## config.mk

```make
export PLATFORM = ihp-sg13g2
export DESIGN_NAME = sprite_motion_ctrl
export DESIGN_NICKNAME = d
export VERILOG_FILES = /design/src/rtl/sprite_motion_ctrl.sv
export SDC_FILE = /design/constraint.sdc
export NUM_CORES = 1
export LEC_CHECK = 0
export ABC_AREA = 1
export BUFFER_PORTS_ARGS = -buffer_cell sg13g2_buf_4
export CORE_MARGIN = 24
export CORE_UTILIZATION = 50
export CTS_CLUSTER_DIAMETER = 100
export CTS_CLUSTER_SIZE = 7
export DETAILED_ROUTE_END_ITERATION = 6
export PLACE_DENSITY = 0.82
export SLEW_MARGIN = 40
export SYNTH_ARGS = -nofsm -noshare
export SYNTH_HDL_FRONTEND = slang
export SYNTH_SLANG_ARGS = --single-unit
```

## constraint.sdc

```tcl
create_clock -name pclk -period 2.1 [get_ports pclk]
set_clock_uncertainty 0.1 [all_clocks]
set_input_delay 0.42 -clock pclk [delete_from_list [all_inputs] [get_ports pclk]]
set_output_delay 0.42 -clock pclk [all_outputs]
set_load 0.02 [all_outputs]
```

## src/rtl/sprite_motion_ctrl.sv

```systemverilog
// sprite_motion_ctrl: frame-synchronous position controller for the bouncing sprite.
// The sprite's top-left corner moves by (speed+1) pixels per axis once every
// FRAME_DIV frames, or once per step request while paused. It clamps and reflects
// at the screen limits, and position changes land inside vertical blanking.
module sprite_motion_ctrl #(
    parameter int H_ACTIVE  = 640,
    parameter int V_ACTIVE  = 480,
    parameter int SPRITE_W  = 100,
    parameter int SPRITE_H  = 100,
    parameter int X_INIT    = 430,
    parameter int Y_INIT    = 50,
    parameter int FRAME_DIV = 2
) (
    input  logic       pclk,
    input  logic       rst,
    input  logic       vsync,
    input  logic       run,
    input  logic       step,
    input  logic [1:0] speed,
    input  logic       dir_set_valid,
    input  logic [1:0] dir_in,
    output logic [9:0] logo_x,
    output logic [9:0] logo_y,
    output logic [1:0] dir,
    output logic       bounce,
    output logic [3:0] bounce_edge,
    output logic       busy
);

    // Position limits, in signed form for the candidate compare and unsigned for the clamp value.
    localparam logic signed [10:0] XMAX_S  = 11'(H_ACTIVE - SPRITE_W);
    localparam logic signed [10:0] YMAX_S  = 11'(V_ACTIVE - SPRITE_H);
    localparam logic [9:0]         XMAX_U  = 10'(H_ACTIVE - SPRITE_W);
    localparam logic [9:0]         YMAX_U  = 10'(V_ACTIVE - SPRITE_H);
    localparam logic [7:0]         FC_LAST = 8'(FRAME_DIV - 1);

    typedef enum logic [1:0] {
        S_WAIT,
        S_CALC,
        S_COMMIT
    } state_t;

    state_t state, state_nx;

    logic              vsync_q;
    logic              tick;
    logic              wait_tick;
    logic              upd_tick;
    logic              take_manual;
    logic              move_req;
    logic [7:0]        frame_cnt;
    logic              step_pend;
    logic [1:0]        spd_q;
    logic signed [10:0] step_amt;
    logic signed [10:0] cur_x;
    logic signed [10:0] cur_y;
    logic signed [10:0] nx;
    logic signed [10:0] ny;
    logic              x_lo, x_hi, y_lo, y_hi;
    logic              x_hit, y_hit, any_hit;
    logic [9:0]        x_new, y_new;
    logic              dir_pend;
    logic [1:0]        dir_pend_val;

    // A tick is the first cycle vsync is seen low; ticks outside WAIT are ignored entirely.
    assign tick        = vsync_q & ~vsync;
    assign wait_tick   = tick && (state == S_WAIT);
    assign upd_tick    = (frame_cnt == FC_LAST);
    assign take_manual = wait_tick && step_pend && !run;
    assign move_req    = take_manual || (wait_tick && upd_tick && run);
    assign busy        = (state != S_WAIT);

    assign step_amt = signed'({9'd0, spd_q}) + 11'sd1;
    assign cur_x    = signed'({1'b0, logo_x});
    assign cur_y    = signed'({1'b0, logo_y});

    // Reflection: landing on or past a limit clamps to it; the overshoot is dropped.
    assign x_lo    = (nx <= 11'sd0);
    assign x_hi    = (nx >= XMAX_S);
    assign y_lo    = (ny <= 11'sd0);
    assign y_hi    = (ny >= YMAX_S);
    assign x_hit   = x_lo | x_hi;
    assign y_hit   = y_lo | y_hi;
    assign any_hit = x_hit | y_hit;
    assign x_new   = x_lo ? 10'd0 : (x_hi ? XMAX_U : nx[9:0]);
    assign y_new   = y_lo ? 10'd0 : (y_hi ? YMAX_U : ny[9:0]);

    // vsync history for tick detection; resets high so a low vsync at release is not a tick.
    // NOTE: every clocked block uses non-blocking assignments so all registers update together.
    always_ff @(posedge pclk or negedge rst) begin
        if (!rst) vsync_q <= 1'b1;
        else      vsync_q <= vsync;
    end

    // Frame divider: counts accepted ticks and wraps on the update tick.
    always_ff @(posedge pclk or negedge rst) begin
        if (!rst)           frame_cnt <= 8'd0;
        else if (wait_tick) frame_cnt <= upd_tick ? 8'd0 : frame_cnt + 8'd1;
    end

    // Pending manual step: only meaningful while paused, consumed by the next tick.
    always_ff @(posedge pclk or negedge rst) begin
        if (!rst)             step_pend <= 1'b0;
        else if (run)         step_pend <= 1'b0;
        else if (step)        step_pend <= 1'b1;
        else if (take_manual) step_pend <= 1'b0;
    end

    // FSM state register.
    always_ff @(posedge pclk or negedge rst) begin
        if (!rst) state <= S_WAIT;
        else      state <= state_nx;
    end

    // FSM next state: WAIT -> CALC on a move request, then CALC -> COMMIT -> WAIT.
    // NOTE: state_nx is given a default before the case so no path leaves it unassigned (no latch).
    always_comb begin
        state_nx = state;
        case (state)
            S_WAIT:   if (move_req) state_nx = S_CALC;
            S_CALC:   state_nx = S_COMMIT;
            S_COMMIT: state_nx = S_WAIT;
            default:  state_nx = S_WAIT;
        endcase
    end

    // Speed is captured with the move request so a mid-move change cannot affect it.
    always_ff @(posedge pclk or negedge rst) begin
        if (!rst)          spd_q <= 2'd0;
        else if (move_req) spd_q <= speed;
    end

    // Candidate position, computed with the direction in force during CALC.
    always_ff @(posedge pclk or negedge rst) begin
        if (!rst) begin
            nx <= 11'sd0;
            ny <= 11'sd0;
        end else if (state == S_CALC) begin
            nx <= dir[1] ? cur_x - step_amt : cur_x + step_amt;
            ny <= dir[0] ? cur_y - step_amt : cur_y + step_amt;
        end
    end

    // Commit of position, bounce pulse and the sticky edge record.
    always_ff @(posedge pclk or negedge rst) begin
        if (!rst) begin
            logo_x      <= 10'(X_INIT);
            logo_y      <= 10'(Y_INIT);
            bounce      <= 1'b0;
            bounce_edge <= 4'd0;
        end else begin
            bounce <= 1'b0;
            if (state == S_COMMIT) begin
                logo_x <= x_new;
                logo_y <= y_new;
                if (any_hit) begin
                    bounce      <= 1'b1;
                    bounce_edge <= {x_lo, x_hi, y_lo, y_hi};
                end
            end
        end
    end

    // Direction: immediate load in WAIT; during a move a forced value is held and
    // overrides the reflection flips at COMMIT.
    always_ff @(posedge pclk or negedge rst) begin
        if (!rst) begin
            dir          <= 2'b01;
            dir_pend     <= 1'b0;
            dir_pend_val <= 2'b00;
        end else begin
            case (state)
                S_WAIT: begin
                    if (dir_set_valid) dir <= dir_in;
                end
                S_CALC: begin
                    if (dir_set_valid) begin
                        dir_pend     <= 1'b1;
                        dir_pend_val <= dir_in;
                    end
                end
                S_COMMIT: begin
                    if (dir_set_valid) dir <= dir_in;
                    else if (dir_pend) dir <= dir_pend_val;
                    else               dir <= dir ^ {x_hit, y_hit};
                    dir_pend <= 1'b0;
                end
                default: ;
            endcase
        end
    end

endmodule

```

==> key figures, run 1 <==
Clocking
  • CTS tree: done
  • CTS root buf: buf_4
  • Cts repair resizes: 0
  • Clock sink count: 65
  • # H-tree levels: 4
  • Worst-Skew Late Latency: 0.34 ns
  • Number of hold buffers added after CTS: 0
  • Setup repair bufs after CTS: 0
  • Num CTS Buffers: 17
  • Max clock buf depth: 2
  • Clk slew on worst S/H paths: 0.03 ns

STA
  • Final hold slack: 0.108 ns
  • Worst setup margin: 0.389 ns
  • Final clock period utilization by the worst path: 81.5%
  • Worst slew pin tran: 0.257 ns
  • Fmax: 584 MHz
  • Max-fanout violation count: 1
  • Setup TNS: 0 ns
  • Final setup viols: 0
  • RSZ-0062 raised after global routing: false
  • Slew Limit Fails: 0
  • Min Tclk post-route: 1.71 ns
  • Rel. slew slack: 89.8%
  • Final Hold Vio Count: 0

GRT
  • Largest net degree at the start of global routing: 17
  • First-pass GRT wire length: 18500 um
  • GRT Residual Overflow: 0
  • Vias in the first global route: 3027
  • Number of antenna violations at the first check in global routing: 0
  • Tot GR Track Use: 6.31%

Layout
  • Net count, final: 494
  • Non-filler cells, final: 497
  • Area delta synth->final: 17.6%
  • Commonest non-fill, non-tap cell in the layout: inv_1
  • FILL cells: 598
  • Most frequent cells in the layout: inv_1 (74), dfrbpq_1 (65), nor2_1 (52)
  • ANT cells: 0
  • Share of cells above drive strength 1: 15.7%

Pwr
  • P_leak: 326 nW
  • Clock share of power: 18.1%
  • Internal power: 3.70 mW
  • Total power: 5.28 mW
  • Logic pwr share: 31.9%
  • Switch Pwr: 1.58 mW
  • Power density over cell area: 719 mW/mm^2
  • Sequential fraction of design power: 50.1%
  • Max VDD drop: 8.24 mV
  • Switching portion of total power: 29.9%

Yosys
  • Register area share after synthesis: 51.0%
  • Yosys cell types: 30
  • Number of synthesized register bits: 65
  • Avg Cell Area, Syn: 15.1 um^2
  • Syn Std Cell Area: 0.00624 mm^2
  • Net Count, Synth: 423
  • Synth warnings: 1
  • Cells after Synth: 413

Placed design
  • Pre-CTS setup slack: 0.323 ns
  • RD Place Congestion: 0.506
  • IO Port Bufs: 36
  • Detail Placement HPWL: 8910 um
  • Placed cells: 465

Route
  • Routed wire per std cell: 22.9 um
  • Vias per Instance: 5.96
  • Drt pass-1 iters: 4
  • DRC Markers: 0
  • Post-DRT Antenna Nets: 0
  • Final WL: 11400 um
  • Initial DRC count: 239
  • Via count: 2964

Hold path
  • Min-Delay Path Class: in2reg

Die
  • Die height: 160 um
  • Cell Rows: 28
  • Ports: 38
  • Starting density of the core: 53.0%
  • Tap Cells: 0
  • Core Box Area: 0.0118 mm^2
  • Die width: 160 um
  • Die ar.: 0.0255 mm^2

Setup path
  • WP data required: 2.21 ns
  • Critical path class: reg2reg
  • Critical Path Start Type: register
  • Worst-path fanout max: 7
  • Critical path arrival: 1.83 ns
  • CP endpoint kind: register

Run
  • Max_cap viols: 0

Status
  • Status: finished with violations
  • Violated checks: fanout limit
==> logic make-up (layout without fill, tap and decap cells) <==
group	Yosys count	count (layout)	synth area share, %
and+or+nand+nor	166	166	22.4
AOI/OAI and AO/OA	77	77	11.7
buffers and inverters	70	154	6.72
DFF	65	65	51.0
xor gates and xnor gates	32	32	7.44
muxes	2	2	0.611
other	1	1	0.116
==> layout make-up <==
type                       count  area (um^2)  share of cell area [%]
sequential                    65         3180                    43.4
multi-input combinational    277         2630                    35.8
timing repair buffer          62          715                    9.74
clock buffer                  17          392                    5.34
inverter                      60          328                    4.47
clock inverter                15         81.6                    1.11
tie                            1         7.26                  0.0989
==> critical path, cell delays in order (launching register included) <==
cell and delay [ns]:
dfrbpq_1 0.27, xnor2_1 0.17, nand2_1 0.10, nand2_1 0.07, nand2_2 0.08, nand2_2 0.05
nor2_2 0.05, nand2_2 0.04, nand2b_2 0.06, nand3_1 0.05, nand2_2 0.07, nand2_2 0.04
nand2_2 0.07, o21ai_1 0.18, xnor2_1 0.13, a21oi_1 0.07
==> worst paths after layout <==
kind                         startpoint  slack [ns]  cells past startpoint      endpoint
max in group asynchronous           rst        1.22                      3     logo_y[7]
hold / removal                    vsync        0.11                      2       vsync_q
hold reg to reg            frame_cnt[7]        0.18                      1  frame_cnt[7]
setup reg to reg               spd_q[0]        0.39                     15         ny[7]
min in group asynchronous           rst        0.33                      2        dir[0]
setup / recovery               spd_q[0]        0.39                     15         ny[7]
==> cells in the mapped netlist, drive strengths merged <==
master / instances / area share [%]
mux2: 2 / 0.61
nand2: 61 / 7.8
xnor2: 24 / 5.6
nand3b: 3 / 0.61
a21o: 1 / 0.20
and3: 1 / 0.20
a22oi: 11 / 1.9
nor3: 5 / 0.84
nand4: 2 / 0.35
o21ai: 38 / 5.5
nand2b: 9 / 1.4
nor2b: 5 / 0.73
nand3: 19 / 2.8
nor4: 5 / 0.87
nor2: 56 / 6.7
buf: 10 / 1.5
xor2: 8 / 1.9
tielo: 1 / 0.12
inv: 60 / 5.3
dfrbpq: 65 / 51
a21oi: 27 / 4.1
==> state kept, by name, summed over array words and instances, names as in the netlist, 4 cells and up <==
register and count:
frame_cnt 8, logo_x 10, logo_y 9, ny 11
bounce_edge 4, nx 11
==> layer usage <==
metal,wire [um],part of all wire [%],GRT usage (%)
Metal5,15,0.13,0
Metal4,344,3.0,0.0699
Metal3,5060,45,10.1
Metal2,5940,52,15.7
==> power by group through the flow <==
stage	Combinational [mW]	Clock (mW)	Sequential (mW)
finish	1.68	0.954	2.64
CTS	1.69	0.971	2.65
floorplan	1.11	0	2.64
detailed placement	1.67	0	2.67
global placement	1.63	0	2.65
global route	1.87	1.03	2.70
==> metrics by stage <==
step	utilization, %	area [um^2]
final	62.3	7340
after global routing	62.3	7340
after CTS	62.3	7340
after detailed placement	58.3	6870
after global placement	58.3	6870
after floorplan	-	6240
(Power assumes the default switching activity.)
==> run 2, diff against run 1 <==
ABC_AREA = 0   (was 1)
PLACE_DENSITY = 0.85   (was 0.82)
clock period = 1.4 ns   (was 2.1 ns; I/O delays follow)
==> run 2 against run 1 <==
Compared with the run above: the flow still finishes with violations (fanout limit); critical path type unchanged; global-route usage is 0.81 points higher; die area grew 4.9%; maximum frequency increased by 30%; combinational power increased by 82%; clock-buffer cell count stayed put; sequential share of layout area shrank 3.4 points; worst hold slack got worse by 0.069 ns.
==> key figures, run 2 <==
Status
  • Status: finished with violations
  • Violated checks: fanout limit

Die
  • Core Box Area: 0.0126 mm^2
  • Ports: 38
  • Cell Rows: 29
  • Die ar.: 0.0268 mm^2
  • Starting density of the core: 52.9%
  • Die width: 164 um
  • Tap Cells: 0
  • Die height: 164 um

STA
  • Final clock period utilization by the worst path: 94.3%
  • Rel. slew slack: 90.0%
  • Worst slew pin tran: 0.251 ns
  • Setup TNS: 0 ns
  • Fmax: 758 MHz
  • Final setup viols: 0
  • Min Tclk post-route: 1.32 ns
  • Max-fanout violation count: 1
  • Final Hold Vio Count: 0
  • Slew Limit Fails: 0
  • Worst setup margin: 0.0800 ns
  • RSZ-0062 raised after global routing: false

Layout
  • Area delta synth->final: 19.5%
  • Final std cell area, no fill: 0.00799 mm^2
  • Commonest non-fill, non-tap cell in the layout: dfrbpq_1
  • ANT cells: 0
  • FILL cells: 615
  • Most frequent cells in the layout: dfrbpq_1 (61), o21ai_1 (53), buf_1 (43)
  • Largest registers: nx x11, ny x11, logo_x x10
  • Share of cells above drive strength 1: 16.3%
  • Net count, final: 520

Yosys
  • Simple-gate area share of the yosys netlist: 20.2%
  • Avg Cell Area, Syn: 16.1 um^2
  • Synth area leaders: dfrbpq_1 (48%), o21ai_1 (7.2%), a21oi_1 (4.3%)
  • Yosys cell types: 34
  • Share of the synthesized area in the top cell type: 47.7%
  • Synth warnings: 1
  • Register area share after synthesis: 47.7%
  • Yosys top cell by area: dfrbpq_1
  • Mux cell area share after synthesis: 2.99%
  • Most numerous cell in the Yosys netlist: dfrbpq_1
  • Net Count, Synth: 426
  • Cells after Synth: 416
  • Compound-gate portion of the synthesized area: 17.0%
  • Number of synthesized register bits: 65
  • Largest family of logic cells by synthesized area: simple AND/OR/NAND/NOR gates
  • Syn Std Cell Area: 0.00668 mm^2
  • Most frequent cells after synthesis: dfrbpq_1 (65), o21ai_1 (53), nand2_1 (40)
  • Xor and xnor area share after synthesis: 6.30%
  • Most used DFF post-synth: dfrbpq_1

Clocking
  • Max clock buf depth: 2
  • Worst-Skew Late Latency: 0.34 ns
  • CTS tree: done
  • CTS root buf: buf_4
  • Clock sink count: 65
  • Num CTS Buffers: 17
  • Clk slew on worst S/H paths: 0.03 ns
  • # H-tree levels: 4

Setup path
  • Worst R2R End: dir[1]
  • CP bufs+invs: 1
  • FF-to-FF Start: nx[6]
  • Worst-path fanout max: 8
  • Critical Path Stages: 7
  • Worst path max stage delay: 0.21 ns
  • Worst R2R Path Depth: 7
  • Critical path class: reg2reg
  • Critical Path Start Type: register
  • Critical path cell sequence: nor4_2 > nand3_1 > nand2b_1 > a21oi_2 > buf_2 > o21ai_1 > a22oi_1
  • WP data required: 1.51 ns
  • Slowest CP cell: nor4_2
  • Critical path arrival: 1.43 ns
  • Top cell family by delay on the critical path: simple AND/OR/NAND/NOR gates
  • R2R setup slack: 0.08 ns
  • CP endpoint kind: register

Route
  • Routed wire per std cell: 25.9 um
  • Post-DRT Antenna Nets: 0
  • Initial DRC count: 278
  • DRT Metal2 WL: 7080 um
  • Vias per Instance: 6.56
  • Routed wire length on Metal4: 676 um
  • Via count: 3431
  • DRC Markers: 0
  • Drt pass-1 iters: 4
  • Final WL: 13600 um
  • Metal3 routed WL: 5800 um

GRT
  • First-pass GRT wire length: 21800 um
  • Vias in the first global route: 3399
  • GRT Residual Overflow: 0
  • Largest net degree at the start of global routing: 17
  • Number of antenna violations at the first check in global routing: 0
  • Tot GR Track Use: 7.13%

Placed design
  • IO Port Bufs: 36
  • Detail Placement HPWL: 10400 um
  • Pre-CTS setup slack: 0.0120 ns
  • RD Place Congestion: 0.514
  • Area of placed instances: 0.00740 mm^2

Pwr
  • Max VDD drop: 22.5 mV
  • Power density over cell area: 1050 mW/mm^2
  • P_leak: 349 nW
  • Total power: 8.41 mW

Run
  • Max_cap viols: 0

Hold path
  • Min-Delay Path Class: in2reg
  • Hold path startpoint: speed[1]
  • Hold Path Depth: 2
  • Hold Path End: spd_q[1]
run 2: cell types whose count changed after synthesis, sizes merged, moves of 6 or more:
cell / change
a21o: +12
inv: -37
a21oi: +6
o21ai: +15
xnor2: -7
and2: +11
nor3: +12
nor2: -37
mux2: +9
buf: +15
nand2: -21
run 2: final cells by class:
| type | instances | area [um^2] | area share (%) |
|---|---|---|---|
| Clock inverter | 15 | 81.6 | 1.02 |
| Clock buffer | 17 | 392 | 4.91 |
| Multi-Input combinational cell | 302 | 3130 | 39.1 |
| Timing Repair Buffer | 100 | 1060 | 13.3 |
| Inverter | 23 | 125 | 1.57 |
| Tie cell | 1 | 7.26 | 0.0909 |
| Sequential cell | 65 | 3190 | 40.0 |
run 2: what timing repair did:
action | 4_1_cts | 5_1_grt
setup buffers | 0 | 2
hold buffers | 3 | 0
pin swaps | 0 | 7
setup endpoints to repair | 2 | 19
endpoints found under the hold margin | 2 | 0
gates resized for setup | 2 | 14
gates cloned | 0 | 0
run 2: kinds of logic after synthesis:
| family | count (synthesis) |
|---|---|
| compound gates | 115 |
| xor+xnor | 29 |
| buf+inv | 48 |
| flops | 65 |
| mux | 11 |
| other cells | 1 |
| simple gates | 147 |
run 2: routing by layer:
layer	track usage, %	share of wire, %
Metal2	18.5	52
Metal3	10.8	43
Metal4	0	5.0
Metal5	0	0
run 2: worst max path at each step:
stage | end | startpoint
2_1_floorplan | ny[8] | logo_y[0]
3_3_place_gp | nx[9] | spd_q[1]
3_5_place_dp | nx[9] | spd_q[1]
4_1_cts | ny[9] | spd_q[0]
5_1_grt | dir[1] | nx[6]
6_report | dir[1] | nx[6]
run 2: power breakdown:
part / internal, mW / switching (mW) / total [mW]
registers: 3.42 / 0.492 / 3.91
logic: 1.37 / 1.68 / 3.05
clock network: 0.893 / 0.558 / 1.45
total: 5.69 / 2.73 / 8.41
run 2: through the flow:
step | cells | utilization [%] | hold slack, ns
floorplan | 416 | - | 0.158
global placement | 485 | 58.5 | 0.176
detailed placement | 486 | 58.6 | 0.173
CTS | 521 | 62.8 | 0.0209
global route | 523 | 63.2 | 0.0163
finish | 523 | 63.2 | 0.0400
==> run 3, diff against run 2 <==
CORE_ASPECT_RATIO = 0.8   (was not set)
==> run 3 against run 2 <==
Compared with the run above: the run still ends with fanout limit unresolved; clock power about the same; power grew 0.81%; utilization about the same; combinational power is 3% higher; via count down 2.4%; first-iteration DRC count rose by 3.2%; die area grew 0.26%; sequential cell count unchanged.
==> key figures, run 3 (synthesized netlist as in run 2, its figures left out) <==
Status
  • Status: finished with violations
  • Violated checks: fanout limit

Clocking
  • Clk slew on worst S/H paths: 0.03 ns
  • Max clock buf depth: 2
  • Clock sink count: 65
  • CTS tree: done
  • CTS root buf: buf_4
  • Worst-Skew Late Latency: 0.33 ns
  • Num CTS Buffers: 17
  • # H-tree levels: 4

Layout
  • Largest registers: nx x11, ny x11, logo_x x10
  • Most frequent cells in the layout: dfrbpq_1 (62), o21ai_1 (53), buf_1 (43)
  • Fin util: 63.2%
  • Commonest non-fill, non-tap cell in the layout: dfrbpq_1
  • Net count, final: 518
  • Final std cell area, no fill: 0.00803 mm^2
  • Area delta synth->final: 20.1%
  • FILL cells: 634
  • ANT cells: 0
  • Share of cells above drive strength 1: 16.9%

GRT
  • Largest net degree at the start of global routing: 17
  • Number of antenna violations at the first check in global routing: 0
  • First-pass GRT wire length: 21000 um
  • GRT Residual Overflow: 0
  • Vias in the first global route: 3270
  • Tot GR Track Use: 6.73%

Placed design
  • Detail Placement HPWL: 10400 um
  • Area of placed instances: 0.00739 mm^2
  • RD Place Congestion: 0.494
  • IO Port Bufs: 36

STA
  • Rel. slew slack: 89.7%
  • Min Tclk post-route: 1.34 ns
  • Worst slew pin tran: 0.259 ns
  • RSZ-0062 raised after global routing: true
  • Slew Limit Fails: 0
  • Final Hold Vio Count: 0
  • Final setup viols: 0
  • Final clock period utilization by the worst path: 95.8%
  • Fmax: 745 MHz
  • Max-fanout violation count: 1

Route
  • Routed wire per std cell: 25.7 um
  • DRT Metal2 WL: 7170 um
  • Post-DRT Antenna Nets: 0
  • DRC Markers: 0
  • Drt pass-1 iters: 4
  • Metal3 routed WL: 5790 um
  • Final WL: 13400 um
  • Initial DRC count: 287
  • Via count: 3349
  • Routed wire length on Metal4: 451 um
  • Vias per Instance: 6.43

Pwr
  • Power density over cell area: 1060 mW/mm^2
  • Logic pwr share: 37.1%
  • Internal power: 5.74 mW
  • Max VDD drop: 10.5 mV
  • P_leak: 347 nW
  • Switch Pwr: 2.74 mW
  • Total power: 8.48 mW
  • Switching portion of total power: 32.3%
  • Sequential fraction of design power: 46.0%
  • Clock share of power: 16.9%

Setup path
  • Critical Path Start Type: register
  • CP endpoint kind: register
  • Critical path class: reg2reg
  • Critical path arrival: 1.43 ns
  • R2R setup slack: 0.06 ns
  • WP data required: 1.49 ns
  • Worst-path fanout max: 8

Die
  • Core Box Area: 0.0127 mm^2
  • Die ar.: 0.0268 mm^2
  • Tap Cells: 0
  • Cell Rows: 26
  • Starting density of the core: 52.7%
  • Die width: 177 um
  • Die height: 151 um
  • Ports: 38

Hold path
  • Min-Delay Path Class: in2async

Run
  • Max_cap viols: 0
run 3: cell type report:
cell class,count,area [um^2],share of cell area [%]
tie,1,7.26,0.0904
multi-input combinational,302,3160,39.3
clock inverter,15,81.6,1.02
inverter,23,125,1.56
timing repair buffer,98,1070,13.4
clock buffer,17,392,4.88
sequential,65,3190,39.7
run 3: stage by stage:
step                std cells  worst slack [ns]  hold WS, ns  setup TNS (ns)
CTS                       518            0.0121       0.0267               0
global route              521           -0.0286      0.00688         -0.0798
detailed placement        483           -0.0653        0.171         -0.0740
floorplan                 416            0.0933        0.158               0
global placement          483            0.0404        0.176               0
finish                    521            0.0584       0.0366               0
run 3: metal layers:
metal	part of all wire, %	vias up	track usage [%]
Metal2	53	1549	16.9
Metal5	0.0075	-	0
Metal3	43	96	10.6
Metal4	3.4	2	0.0655
Metal1	-	1702	-
run 3: repair_timing:
action | 4_1_cts | 5_1_grt
setup buffers | 0 | 3
resized for setup | 0 | 18
setup endpoints to repair | 0 | 18
hold buffers | 3 | 0
hold endpoints to repair | 2 | 0
run 3: final timing paths:
check / startpoint / endpoint / cells after the start
worst max-delay path: spd_q[1] / ny[4] / 7
worst min-delay path: rst / logo_y[7] / 1
worst max register to register: spd_q[1] / ny[4] / 7
worst min register to register: frame_cnt[7] / frame_cnt[7] / 1
max in group asynchronous: rst / dir_pend_val[1] / 3
min in group pclk: speed[0] / spd_q[0] / 2
run 3: power groups by stage:
stage | Combinational (mW) | Clock [mW] | Sequential [mW]
after floorplan | 2.03 | 0 | 3.80
after global placement | 2.86 | 0 | 3.85
after detailed placement | 2.97 | 0 | 3.90
after CTS | 3.00 | 1.45 | 3.88
after global routing | 3.45 | 1.54 | 3.97
final | 3.14 | 1.44 | 3.90
run 3: worst max-delay path: stages, from the launching register on:
cell and delay, ns:
dfrbpq_2 0.24, buf_1 0.13, nor2b_1 0.06, a22oi_1 0.09
nand4_1 0.19, mux2_1 0.17, and2_1 0.07, a221oi_1 0.15
